--- config.mk ---
export PLATFORM = asap7
export DESIGN_NAME = uart_rx_ctrl
export DESIGN_NICKNAME = d
export VERILOG_FILES = /design/src/rtl/uart_rx_ctrl.sv
export SDC_FILE = /design/constraint.sdc
export NUM_CORES = 1
export LEC_CHECK = 0
export BUFFER_PORTS_ARGS = -buffer_cell BUFx2_ASAP7_75t_R
export CAP_MARGIN = 20
export CORE_UTILIZATION = 45
export CORNER = WC
export CTS_BUF_LIST = BUFx4_ASAP7_75t_R BUFx8_ASAP7_75t_R
export CTS_CLUSTER_SIZE = 25
export DETAILED_ROUTE_END_ITERATION = 6
export PLACE_DENSITY = 0.67
export SETUP_SLACK_MARGIN = 5.0
export SLEW_MARGIN = 20
export SYNTH_ARGS = -nofsm -noshare
export SYNTH_HDL_FRONTEND = slang
export SYNTH_SLANG_ARGS = --single-unit
--- constraint.sdc ---
# times in ps, capacitances in fF
create_clock -name clk -period 1440 [get_ports clk]
set_clock_uncertainty 15 [all_clocks]
set_input_delay 288 -clock clk [delete_from_list [all_inputs] [get_ports clk]]
set_output_delay 288 -clock clk [all_outputs]
set_load 0.5 [all_outputs]
--- src/rtl/uart_rx_ctrl.sv ---
// uart_rx_ctrl: receive FIFO with per-byte error flags, overrun tracking,
// character timeout and prioritised receive interrupt for the CPU side.
//
// state    | meaning
// TO_IDLE  | not timing: FIFO empty, or a push/pop was just seen
// TO_COUNT | counting tick_16x periods since the last FIFO activity
// TO_FIRED | character timeout asserted until activity or FIFO empty
module uart_rx_ctrl #(
  parameter int DEPTH    = 16,
  parameter int AW       = 4,
  parameter int TO_TICKS = 640
) (
  input  logic          clk,
  input  logic          rst,
  input  logic          tick_16x,
  input  logic          rx_done,
  input  logic [7:0]    rx_data,
  input  logic          rx_frame_err,
  input  logic          rx_parity_err,
  input  logic          rd_en,
  input  logic          lsr_rd,
  input  logic          fifo_clr,
  input  logic [1:0]    trig_lvl,
  input  logic          ie_rls,
  input  logic          ie_rda,
  output logic [7:0]    rd_data,
  output logic          head_ferr,
  output logic          head_perr,
  output logic          data_ready,
  output logic [AW:0]   count,
  output logic          overrun,
  output logic          err_in_fifo,
  output logic          rx_timeout,
  output logic          irq,
  output logic [1:0]    irq_id
);

  localparam int CW = $clog2(TO_TICKS + 1);
  localparam logic [AW:0] FULL_CNT = (AW+1)'(DEPTH);

  typedef enum logic [1:0] {
    TO_IDLE  = 2'd0,
    TO_COUNT = 2'd1,
    TO_FIRED = 2'd2
  } to_state_t;

  logic [9:0]    mem [DEPTH];
  logic [AW-1:0] wr_ptr, rd_ptr;
  logic [AW:0]   cnt_q, err_cnt;
  logic          ovr_q;
  to_state_t     to_state, to_state_nxt;
  logic [CW-1:0] to_cnt, to_cnt_nxt;
  logic [1:0]    irq_id_q, irq_id_nxt;
  logic [9:0]    head;
  logic [AW:0]   trig_thr;
  logic          not_empty, full, pop_ok, push_ok, ovr_evt;
  logic          push_flag, pop_flag, activity, rls_cond, rda_cond;

  assign not_empty = (cnt_q != '0);
  assign full      = (cnt_q == FULL_CNT);
  assign pop_ok    = rd_en && not_empty && !fifo_clr;
  // A pop at full frees the slot the push lands in, so no overrun then.
  assign push_ok   = rx_done && (!full || pop_ok) && !fifo_clr;
  assign ovr_evt   = rx_done && full && !pop_ok && !fifo_clr;
  assign head      = not_empty ? mem[rd_ptr] : '0;
  assign push_flag = push_ok && (rx_frame_err || rx_parity_err);
  assign pop_flag  = pop_ok && (head[8] || head[9]);
  assign activity  = push_ok || pop_ok;

  always_ff @(posedge clk) begin
    if (push_ok) mem[wr_ptr] <= {rx_parity_err, rx_frame_err, rx_data};
  end

  always_ff @(posedge clk) begin
    if (rst || fifo_clr) begin
      wr_ptr  <= '0;
      rd_ptr  <= '0;
      cnt_q   <= '0;
      err_cnt <= '0;
    end else begin
      if (push_ok) wr_ptr <= wr_ptr + AW'(1);
      if (pop_ok)  rd_ptr <= rd_ptr + AW'(1);
      case ({push_ok, pop_ok})
        2'b10:   cnt_q <= cnt_q + (AW+1)'(1);
        2'b01:   cnt_q <= cnt_q - (AW+1)'(1);
        default: cnt_q <= cnt_q;
      endcase
      case ({push_flag, pop_flag})
        2'b10:   err_cnt <= err_cnt + (AW+1)'(1);
        2'b01:   err_cnt <= err_cnt - (AW+1)'(1);
        default: err_cnt <= err_cnt;
      endcase
    end
  end

  always_ff @(posedge clk) begin
    if (rst)          ovr_q <= 1'b0;
    else if (ovr_evt) ovr_q <= 1'b1;
    else if (lsr_rd)  ovr_q <= 1'b0;
  end

  always_ff @(posedge clk) begin
    if (rst) begin
      to_state <= TO_IDLE;
      to_cnt   <= '0;
    end else begin
      to_state <= to_state_nxt;
      to_cnt   <= to_cnt_nxt;
    end
  end

  always_comb begin
    to_state_nxt = to_state;
    to_cnt_nxt   = to_cnt;
    case (to_state)
      TO_IDLE: begin
        if (!activity && tick_16x && not_empty) begin
          to_state_nxt = TO_COUNT;
          to_cnt_nxt   = '0;
        end
      end
      TO_COUNT: begin
        if (activity) begin
          to_state_nxt = TO_IDLE;
          to_cnt_nxt   = '0;
        end else if (tick_16x) begin
          if (to_cnt >= CW'(TO_TICKS - 2)) begin
            to_state_nxt = TO_FIRED;
            to_cnt_nxt   = CW'(TO_TICKS - 1);
          end else begin
            to_cnt_nxt = to_cnt + CW'(1);
          end
        end
      end
      TO_FIRED: begin
        if (activity || !not_empty) begin
          to_state_nxt = TO_IDLE;
          to_cnt_nxt   = '0;
        end
      end
      default: begin
        to_state_nxt = TO_IDLE;
        to_cnt_nxt   = '0;
      end
    endcase
    if (fifo_clr) begin
      to_state_nxt = TO_IDLE;
      to_cnt_nxt   = '0;
    end
  end

  always_comb begin
    rx_timeout = (to_state == TO_FIRED);
  end

  always_comb begin
    case (trig_lvl)
      2'd0:    trig_thr = (AW+1)'(1);
      2'd1:    trig_thr = (AW+1)'(DEPTH / 4);
      2'd2:    trig_thr = (AW+1)'(DEPTH / 2);
      default: trig_thr = (AW+1)'(DEPTH - 2);
    endcase
    rls_cond = ovr_q || head[8] || head[9];
    rda_cond = (cnt_q >= trig_thr);
    if (ie_rls && rls_cond)        irq_id_nxt = 2'b11;
    else if (ie_rda && rda_cond)   irq_id_nxt = 2'b10;
    else if (ie_rda && rx_timeout) irq_id_nxt = 2'b01;
    else                           irq_id_nxt = 2'b00;
  end

  always_ff @(posedge clk) begin
    if (rst) irq_id_q <= 2'b00;
    else     irq_id_q <= irq_id_nxt;
  end

  assign rd_data     = head[7:0];
  assign head_ferr   = head[8];
  assign head_perr   = head[9];
  assign data_ready  = not_empty;
  assign count       = cnt_q;
  assign overrun     = ovr_q;
  assign err_in_fifo = (err_cnt != '0);
  assign irq_id      = irq_id_q;
  assign irq         = (irq_id_q != 2'b00);

endmodule
==> qor.txt, run 1 <==
Syn Nets: 1157
Most used DFF post-synth: DFFHQNx1
Via Count: 9240
Max VDD drop: 0.601 mV
Unique masters post-synth: 32
Power Density: 1760 nW/µm²
Maximum Capacitance Violations: 0
Leak: 1920 nW
htree depth: 4
GP Congestion: 0.546
Post-CTS Hold Buffers: 0
Yosys warning total: 1
Mapped Cells: 1132
Clock Sinks: 197
Hold Path Class: reg2reg
Worst-Margin Slew: 232 ps
n_diodes: 0
Die W: 19.7 µm
Post-DP HPWL: 1620 µm
CTS tree: done
total negative slack: 0 ps
clk buf depth: 2
Synth area leaders: DFFHQNx1 (41%), NAND2x1 (16%), OA21x2 (13%)
final setup violation count: 0
WL per Instance: 2.01 µm
hold path depth: 1
Worst Setup Start Kind: flip-flop
status: finished clean
Port Buffers: 42
Slew headroom: 0.274
Worst Setup EP: rd_data[0]
Worst Path Max Fanout: 29
Post-Layout Inst Area: 148 µm²
Finished Layout Cells: 1266
DR pass1 iterations: 4
Pins Over Slew Limit: 0
r2r setup slk: 594 ps
largest net degree at the start of global routing: 92
multi-input logic area: 70.9 µm²
pre-CTS setup slack: 531 ps
Worst R2R End: err_cnt[3]
crit end category: primary output
core area: 310 µm²
Seq cells post-synth: 197
Site Rows: 65
most frequent cells after synthesis: NAND2x1 (257), DFFHQNx1 (197), OA21x2 (178), INVx1 (122), OA211x2 (89)
Post-route DRC: 0
Setup Buffers After CTS: 0
drt via density: 7.30
fmax: 1.00 GHz
period utilization: 0.692
reg2reg path depth: 13
Inserted Clock Buffers: 17
FF/Latch Area: 57.5 µm²
Yosys top cell area share: 0.408
Initial Utilization: 0.455
DP Cell Count: 1230
WP data arrival: 693 ps
RSZ-0062 raised after global routing: no
Final min period: 996 ps
P&R area growth vs syn: 4.94%
die area: 388 µm²
Clock transition at path regs: 32 ps
global-route wire length before repair: 4060 µm
initial detailed-routing violation count: 220
syn avg cell area: 0.125 µm²
CP Class: reg2out
Hold Violations, Final: 0
Worst-Skew Late Latency: 121 ps
count leader, synth: NAND2x1
Routed Antenna Nets: 0
io pins: 43
Post-CTS Resized: 0
total routed wirelength: 2550 µm
fill cell count: 1589
Root Buffer: BUFx4
vias in the first global route: 8456
layout cell share with drive strength beyond 1: 0.361
PnR worst setup slack: 444 ps
Overflow after GRT: 0
Placed Area: 142 µm²
CP required: 1137 ps
Syn Std Cell Area: 141 µm²
Die Ht: 19.7 µm
Async SR Flop Fraction: 0
final core occ: 0.477
Synth area leader: DFFHQNx1
final net count: 1148
Total GRT Usage: 0.0811
post-synthesis sequential area ratio: 0.408
state kept, by name (all words and copies together), names as in the netlist, named ones only:
name	flops
rd_ptr	4
overrun	1
irq_id	2
mem	160
to_state	2
count	5
err_cnt	5
to_cnt	10
wr_ptr	4
metal layers:
layer  global-route usage  routed length, µm  up-vias
M5                 0.0139                 28        0
M6                      0                  0        0
M2                  0.190               1090     5168
M3                  0.166               1250      337
M7                      0                  0        -
M4                 0.0230                173       27
M1                      -                  -     3708
final cells by class:
type / count / share of cell area
flip-flops and latches: 197 / 0.389
repair buffers: 64 / 0.0374
multi-input cells: 721 / 0.480
clock buffers: 19 / 0.0215
inverters: 122 / 0.0362
clock inverters: 13 / 0.0110
well taps: 130 / 0.0256
report_power, final:
group / internal [mW] / switching, mW / total (mW) / leakage (nW)
combinational: 0.0200 / 0.0132 / 0.0344 / 1210
clock: 0.0373 / 0.0471 / 0.0845 / 79.2
sequential: 0.136 / 0.00503 / 0.142 / 629
total: 0.193 / 0.0653 / 0.261 / 1920
worst max-delay path: stages (launching register included):
cell      delay (ps)
DFFHQNx3         160
BUFx2             84
BUFx12            60
BUFx6f            40
NAND2x1           16
OA211x2           53
OR3x1             52
AND3x1            29
OA21x2            36
BUFx2             29
metrics by stage:
stage / power, mW / hold WS (ps)
after floorplan: 0.175 / 71.9
after global placement: 0.180 / 76.8
after detailed placement: 0.180 / 77.2
after CTS: 0.262 / 77.2
after global routing: 0.267 / 82.4
final: 0.261 / 77.0
cell usage in the layout, fill, tap and decap left out, types with 3 or more instances in the layout:
cell,count
AND2x2,19
AND3x1,26
AND4x1,3
AND5x1,3
AO21x1,17
AO32x1,5
AOI21x1,5
BUFx2,57
BUFx8,17
DFFHQNx1,195
FAx1,4
INVx1,121
INVx2,3
INVx5,4
NAND2x1,257
NOR2x1,10
OA211x2,89
OA21x2,178
OAI21x1,8
OR2x2,9
OR3x1,58
OR4x1,7
XNOR2x2,11
kinds of logic after synthesis:
logic type,Yosys count,synth area share
buffers and inverters,214,0.0891
adder cells (fa/ha/maj),4,0.00579
XOR/XNOR,12,0.0137
AO/OA/AOI/OAI,309,0.236
flip-flops,197,0.408
AND/OR/NAND/NOR,396,0.248
worst min-delay path by stage:
stage                   start   endpoint
floorplan           to_cnt[9]  to_cnt[9]
global placement    to_cnt[9]  to_cnt[9]
detailed placement  to_cnt[9]  to_cnt[9]
CTS                 to_cnt[9]  to_cnt[9]
global route        to_cnt[9]  to_cnt[9]
finish              to_cnt[9]  to_cnt[9]
Power figures use the tool's default switching activity.
==> run 2, diff against run 1 <==
--- a/config.mk
+++ b/config.mk
@@ -5,6 +5,7 @@
 export SDC_FILE = /design/constraint.sdc
 export NUM_CORES = 1
 export LEC_CHECK = 0
+export ABC_AREA = 1
 export BUFFER_PORTS_ARGS = -buffer_cell BUFx2_ASAP7_75t_R
 export CAP_MARGIN = 20
 export CORE_UTILIZATION = 45
@@ -12,7 +13,7 @@
 export CTS_BUF_LIST = BUFx4_ASAP7_75t_R BUFx8_ASAP7_75t_R
 export CTS_CLUSTER_SIZE = 25
 export DETAILED_ROUTE_END_ITERATION = 6
-export PLACE_DENSITY = 0.67
+export PLACE_DENSITY = 0.7
 export SETUP_SLACK_MARGIN = 5.0
 export SLEW_MARGIN = 20
 export SYNTH_ARGS = -nofsm -noshare
==> constraint.sdc (replaced) <==
# times in ps, capacitances in fF
create_clock -name clk -period 867 [get_ports clk]
set_clock_uncertainty 15 [all_clocks]
set_input_delay 173.4 -clock clk [delete_from_list [all_inputs] [get_ports clk]]
set_output_delay 173.4 -clock clk [all_outputs]
set_load 0.5 [all_outputs]
==> run 2 against run 1 <==
Final cell count rose by 4.1%; clock power is 82% higher; sequential share of layout area is 1.9 points lower; sequential cell count unchanged; core utilization up 0.89 points; design area grew 5.3%; synthesized cell count increased by 3.3%; wire length up 10%; total power grew 71%.
==> qor.txt, run 2 <==
area fraction in and, or, nand and nor cells after synthesis: 0.201 (-0.0479)
die area: 402 µm² (+3.6%)
FF/Latch Area: 57.5 µm² (about the same)
total routed wirelength: 2810 µm (+10%)
core area: 320 µm² (+3.4%)
Post-DP HPWL: 1860 µm (+15%)
largest net degree at the start of global routing: 69 (-25%)
Leak: 1990 nW (+3.3%)
Inserted Clock Buffers: 17 (unchanged)
Most used DFF post-synth: DFFHQNx1
RSZ-0062 raised after global routing: no
fmax: 1.20 GHz
Power Density: 2860 nW/µm² (+62%)
largest family of logic cells by synthesized area: compound AO/OA/AOI/OAI gates
GP Congestion: 0.548 (+0.35%)
final net count: 1198 (+4.4%)
most frequent cells in the layout: DFFHQNx1 (194), AO21x1 (186), NAND2x1 (184)
Async SR Flop Fraction: 0 (unchanged)
CP Class: reg2out
Synth area leader: DFFHQNx1
Placed Area: 149 µm² (+4.7%)
final core occ: 0.486 (+0.00891)
Port Buffers: 42 (unchanged)
fill cell count: 1624 (+2.2%)
PnR Total Power: 0.445 mW (+71%)
Most flops, register: mem
Via Count: 9679 (+4.8%)
global-route wire length before repair: 4480 µm (+10%)
period utilization: 0.960
worst path cell trace: INVx3 -> BUFx2 -> AO21x1 -> AO21x1 -> OA21x2 -> AO21x1 -> AO21x1 -> AOI21x1 -> BUFx2
Total GRT Usage: 0.0857 (+0.00463)
DR pass1 iterations: 4 (unchanged)
CP required: 679 ps (-458 ps)
syn avg cell area: 0.125 µm² (+0.66%)
Die W: 20.0 µm (+1.8%)
Hold Violations, Final: 0 (unchanged)
largest registers: mem (160), to_cnt (10)
post-synthesis sequential area ratio: 0.392 (-0.0155)
Maximum Capacitance Violations: 0 (unchanged)
Initial Utilization: 0.457 (+0.00242)
Syn Nets: 1194 (+3.2%)
Slew headroom: 0.351 (+0.0772)
CTS tree: done
Post-route DRC: 0 (unchanged)
Worst-Margin Slew: 208 ps (-24.7 ps)
Clock transition at path regs: 33 ps (about the same)
Worst Hold Slack: 57.1 ps (-20.0 ps)
Routed Antenna Nets: 0 (unchanged)
io pins: 43 (unchanged)
htree depth: 4 (unchanged)
Max VDD drop: 1.22 mV (+100%)
Overflow after GRT: 0 (unchanged)
total negative slack: 0 ps (unchanged)
Compound-Gate Fraction of Synth Area: 0.316 (+0.0803)
Hold Path Class: in2reg
Syn Std Cell Area: 147 µm² (+4.0%)
Root Buffer: BUFx4
Worst Setup Start Kind: flip-flop
Unique masters post-synth: 33 (+3.1%)
clk buf depth: 2 (unchanged)
Setup Buffers After CTS: 0 (unchanged)
Clock Sinks: 197 (unchanged)
Mapped Cells: 1169 (+3.3%)
Post-CTS Hold Buffers: 0 (unchanged)
Worst Path Max Fanout: 35 (+21%)
post-synthesis xor/xnor area fraction: 0.0110 (-0.00261)
layout cell share with drive strength beyond 1: 0.273 (-0.0877)
status: finished clean
Yosys top cell area share: 0.392 (-0.0155)
n_diodes: 0 (unchanged)
initial detailed-routing violation count: 146 (-34%)
drt via density: 7.34 (+0.62%)
multi-input logic area: 78.1 µm² (+10%)
Worst-Skew Late Latency: 123 ps (+2 ps)
Yosys warning total: 1 (unchanged)
vias in the first global route: 8737 (+3.3%)
P&R area growth vs syn: 6.34%
crit end category: primary output
WP data arrival: 644 ps (-49 ps)
largest stage delay on the critical path: 116 ps (-44 ps)
commonest non-fill, non-tap cell in the layout: DFFHQNx1
most frequent CP cell: AO21x1
Site Rows: 66 (+1.5%)
Synth area leaders: DFFHQNx1 (39%), OA21x2 (12%), AO21x1 (11%)
Adder-Cell Fraction of Synth Area: 0.00557 (-0.000220)
WL per Instance: 2.13 µm (+5.9%)
most frequent cells after synthesis: DFFHQNx1 (197), AO21x1 (186), NAND2x1 (184), OA21x2 (172)
CP max stage cell: DFFHQNx3
Final min period: 832 ps
Pins Over Slew Limit: 0 (unchanged)
Die Ht: 20.0 µm (+1.8%)
Post-Layout Inst Area: 156 µm² (+5.3%)
Seq cells post-synth: 197 (unchanged)
max FFs per register: 160 (unchanged)
final setup violation count: 0 (unchanged)
count leader, synth: DFFHQNx1
==> run 2: cell types whose count changed in the layout (fill, tap and decap cells not counted), moves of 8 or more <==
cell	delta
OAI21x1	+35
AND3x1	-15
XOR2x2	+8
OR3x1	-33
XNOR2x2	-11
NOR2x1	+64
AO21x1	+169
OR2x2	-9
OA211x2	-88
AOI21x1	+45
INVx1	-46
NAND2x1	-73
==> run 2: through the flow <==
stage	setup WS (ps)	instances
floorplan	217	1169
global placement	116	1282
detailed placement	94.2	1286
CTS	9.92	1318
global route	7.54	1318
finish	34.7	1318
==> run 2: routing by layer <==
metal  vias to the layer above  global-route usage  routed length (µm)
M5                           0              0.0185                  50
M4                          47              0.0147                 181
M6                           0                   0                   0
M2                        5387               0.221                1240
M3                         380               0.164                1330
M1                        3865                   -                   -
M7                           -                   0                   0
==> run 2: layout make-up <==
class / instances / area share
flip-flops and latches: 197 / 0.369
well taps: 132 / 0.0247
clock buffers: 18 / 0.0197
multi-input cells: 801 / 0.501
clock inverters: 14 / 0.0244
inverters: 84 / 0.0248
repair buffers: 72 / 0.0359
==> run 2: final timing paths <==
kind         slack [ps]  cells after the start       from          to
max                  35                      9  flip-flop  rd_data[6]
min                  57                      2        rst   irq_id[0]
max reg2reg          84                     16  flip-flop  err_cnt[3]
min reg2reg          81                      2  mem[3][5]   mem[3][5]
==> run 2: worst max-delay path: cells and delay by family, from the launching register on <==
| kind | cells | cell delay (ps) |
|---|---|---|
| AOI/OAI and AO/OA | 6 | 166 |
| buffers and inverters | 3 | 230 |
| DFF | 1 | 116 |
==> run 2: where the power goes <==
group	total, mW	switching [mW]	leakage (nW)	internal [mW]
Combinational	0.0572	0.0261	1280	0.0298
Sequential	0.233	0.00800	619	0.225
Clock	0.154	0.0889	90.5	0.0651
==> run 2: logic make-up (layout without fill, tap and decap cells) <==
| logic type | after synthesis | after routing |
|---|---|---|
| adders and majority gates | 4 | 4 |
| buffers and inverters | 171 | 188 |
| AOI/OAI and AO/OA | 461 | 461 |
| and+or+nand+nor | 326 | 326 |
| xor gates and xnor gates | 10 | 10 |
| DFF | 197 | 197 |
==> run 2: timing repair <==
item	in CTS	in global routing
endpoints found under the hold margin	0	0
resized for setup	0	3
endpoints found under the setup margin	0	7
==> run 3, diff against run 2 <==
--- a/config.mk
+++ b/config.mk
@@ -8,6 +8,7 @@
 export ABC_AREA = 1
 export BUFFER_PORTS_ARGS = -buffer_cell BUFx2_ASAP7_75t_R
 export CAP_MARGIN = 20
+export CORE_MARGIN = 2
 export CORE_UTILIZATION = 45
 export CORNER = WC
 export CTS_BUF_LIST = BUFx4_ASAP7_75t_R BUFx8_ASAP7_75t_R
==> constraint.sdc (replaced) <==
# times in ps, capacitances in fF
create_clock -name clk -period 867 [get_ports clk]
set_clock_uncertainty 15 [all_clocks]
set_input_delay 86.7 -clock clk [delete_from_list [all_inputs] [get_ports clk]]
set_output_delay 86.7 -clock clk [all_outputs]
set_load 0.5 [all_outputs]
==> run 3 against run 2 <==
Non-clock buffer count is 8 higher; core utilization hardly changed; largest power group unchanged; maximum frequency is 1.2% higher; highest routed layer unchanged; sequential power hardly changed; critical path type unchanged; critical path depth stayed put; design area hardly changed.
==> qor.txt, run 3 (synthesis results as in run 2) <==
status: finished clean
CP Class: reg2out
Port Buffers: 42 (unchanged)
largest registers: mem (160), to_cnt (10)
multi-input logic area: 78.1 µm² (unchanged)
Hold Violations, Final: 0 (unchanged)
Placed Area: 149 µm² (-0.13%)
DR pass1 iterations: 4 (unchanged)
Hold Path Class: in2reg
die area: 486 µm² (+21%)
Overflow after GRT: 0 (unchanged)
CP required: 765 ps (+87 ps)
Root Buffer: BUFx4
io pins: 43 (unchanged)
WP data arrival: 720 ps (+77 ps)
period utilization: 0.948 (-0.0116)
most frequent cells in the layout: DFFHQNx1 (194), AO21x1 (186), NAND2x1 (184)
Via Count: 9736 (+0.59%)
CP max stage cell: DFFHQNx3
Die Ht: 22.0 µm (+10%)
fill cell count: 1610 (-0.86%)
Total GRT Usage: 0.0710 (-0.0147)
WL per Instance: 2.14 µm (+0.32%)
routed wl M3: 1300 µm (-2.5%)
Max VDD drop: 1.11 mV (-8.8%)
crit end category: primary output
fmax: 1.22 GHz (+1.2%)
Most flops, register: mem
Worst-Skew Late Latency: 121 ps (-2 ps)
n_diodes: 0 (unchanged)
most frequent CP cell: AO21x1
Leak: 2020 nW (+1.6%)
Clock Sinks: 197 (unchanged)
hold path depth: 4 (+2)
M2 Wirelength: 1260 µm (+1.5%)
Worst-Margin Slew: 222 ps (+14.8 ps)
commonest non-fill, non-tap cell in the layout: DFFHQNx1
Max Used Layer: M5
layout cell share with drive strength beyond 1: 0.278 (+0.00487)
drt via density: 7.34 (about the same)
CTS tree: done
largest net degree at the start of global routing: 65 (-5.8%)
Die W: 22.0 µm (+10%)
largest delay contributor family on the critical path: buffers and inverters
Buf/Inv on CP: 3 (unchanged)
total routed wirelength: 2830 µm (+0.93%)
CP Depth: 9 (unchanged)
Maximum Capacitance Violations: 0 (unchanged)
Slew headroom: 0.305 (-0.0462)
RSZ-0062 raised after global routing: no
reg2reg path depth: 15 (-1)
GP Congestion: 0.553 (+1.0%)
final net count: 1206 (+0.67%)
Worst Setup Start Kind: flip-flop
clk buf depth: 2 (unchanged)
Site Rows: 66 (unchanged)
Clock transition at path regs: 32 ps (about the same)
Final min period: 822 ps (-10.1 ps)
Inserted Clock Buffers: 17 (unchanged)
Routed Antenna Nets: 0 (unchanged)
Post-DP HPWL: 1870 µm (+1.0%)
global-route wire length before repair: 4490 µm (+0.25%)
core area: 320 µm² (unchanged)
max FFs per register: 160 (unchanged)
initial detailed-routing violation count: 220 (+51%)
vias in the first global route: 8776 (+0.45%)
Initial Utilization: 0.457 (unchanged)
FF/Latch Area: 57.5 µm² (unchanged)
largest stage delay on the critical path: 171 ps (+55 ps)
M4 wire len: 231 µm (+28%)
P&R area growth vs syn: 6.40% (about the same)
Power Density: 2810 nW/µm² (-1.7%)
htree depth: 4 (unchanged)
final setup violation count: 0 (unchanged)
Pins Over Slew Limit: 0 (unchanged)
Post-route DRC: 0 (unchanged)
Post-Layout Inst Area: 156 µm² (about the same)
Worst Path Max Fanout: 36 (+2.9%)
total negative slack: 0 ps (unchanged)
worst path cell trace: BUFx5 -> BUFx3 -> AO21x1 -> AO21x1 -> OA21x2 -> AO21x1 -> AO21x1 -> AOI21x1 -> BUFx2
## run 3: changes by cell type in the layout (fill, tap and decap cells not counted), sizes merged
cell / change
BUF: +7
CKINVDC: -3
INV: +4
## run 3: tightest hold or removal path, delay by kind of cell
kind                   cells  cell delay, ps
AO/OA/AOI/OAI              1              23
buffers and inverters      3              59
## run 3: layout make-up
cell class / count / area share
repair buffers: 80 / 0.0426
well taps: 132 / 0.0247
clock buffers: 17 / 0.0186
flip-flops and latches: 197 / 0.369
multi-input cells: 801 / 0.501
inverters: 84 / 0.0248
clock inverters: 15 / 0.0195
## run 3: metrics by stage
stage	setup WS [ps]	instances	total power, mW	hold slack (ps)	utilization
3_3_place_gp	110	1282	0.298	80.8	0.463
2_1_floorplan	221	1169	0.290	63.0	-
3_5_place_dp	93.4	1284	0.298	80.6	0.464
6_report	44.8	1326	0.438	9.98	0.486
4_1_cts	13.3	1322	0.439	4.71	0.484
5_1_grt	24.4	1326	0.449	2.81	0.486
## run 3: what timing repair did
item | 4_1_cts | 5_1_grt
setup buffers | 0 | 0
endpoints found under the hold margin | 3 | 0
setup endpoints to repair | 0 | 2
resized for setup | 0 | 1
hold buffers | 6 | 0
## run 3: final timing paths
kind              startpoint          to  slack [ps]
hold reg to reg    rd_ptr[3]   flip-flop          78
setup reg to reg   flip-flop  err_cnt[3]          75
hold / removal           rst     overrun          10
setup / recovery   flip-flop  rd_data[6]          45
## run 3: power breakdown
group	internal [mW]	switching [mW]
registers	0.225	0.00805
clock network	0.0606	0.0856
logic	0.0303	0.0261
total	0.316	0.120
## run 3: layer usage
layer,GRT usage,vias to the layer above
M1,-,3880
M2,0.181,5397
M3,0.134,420
M4,0.0172,39
M5,0.0128,0
M6,0,0
M7,0,-
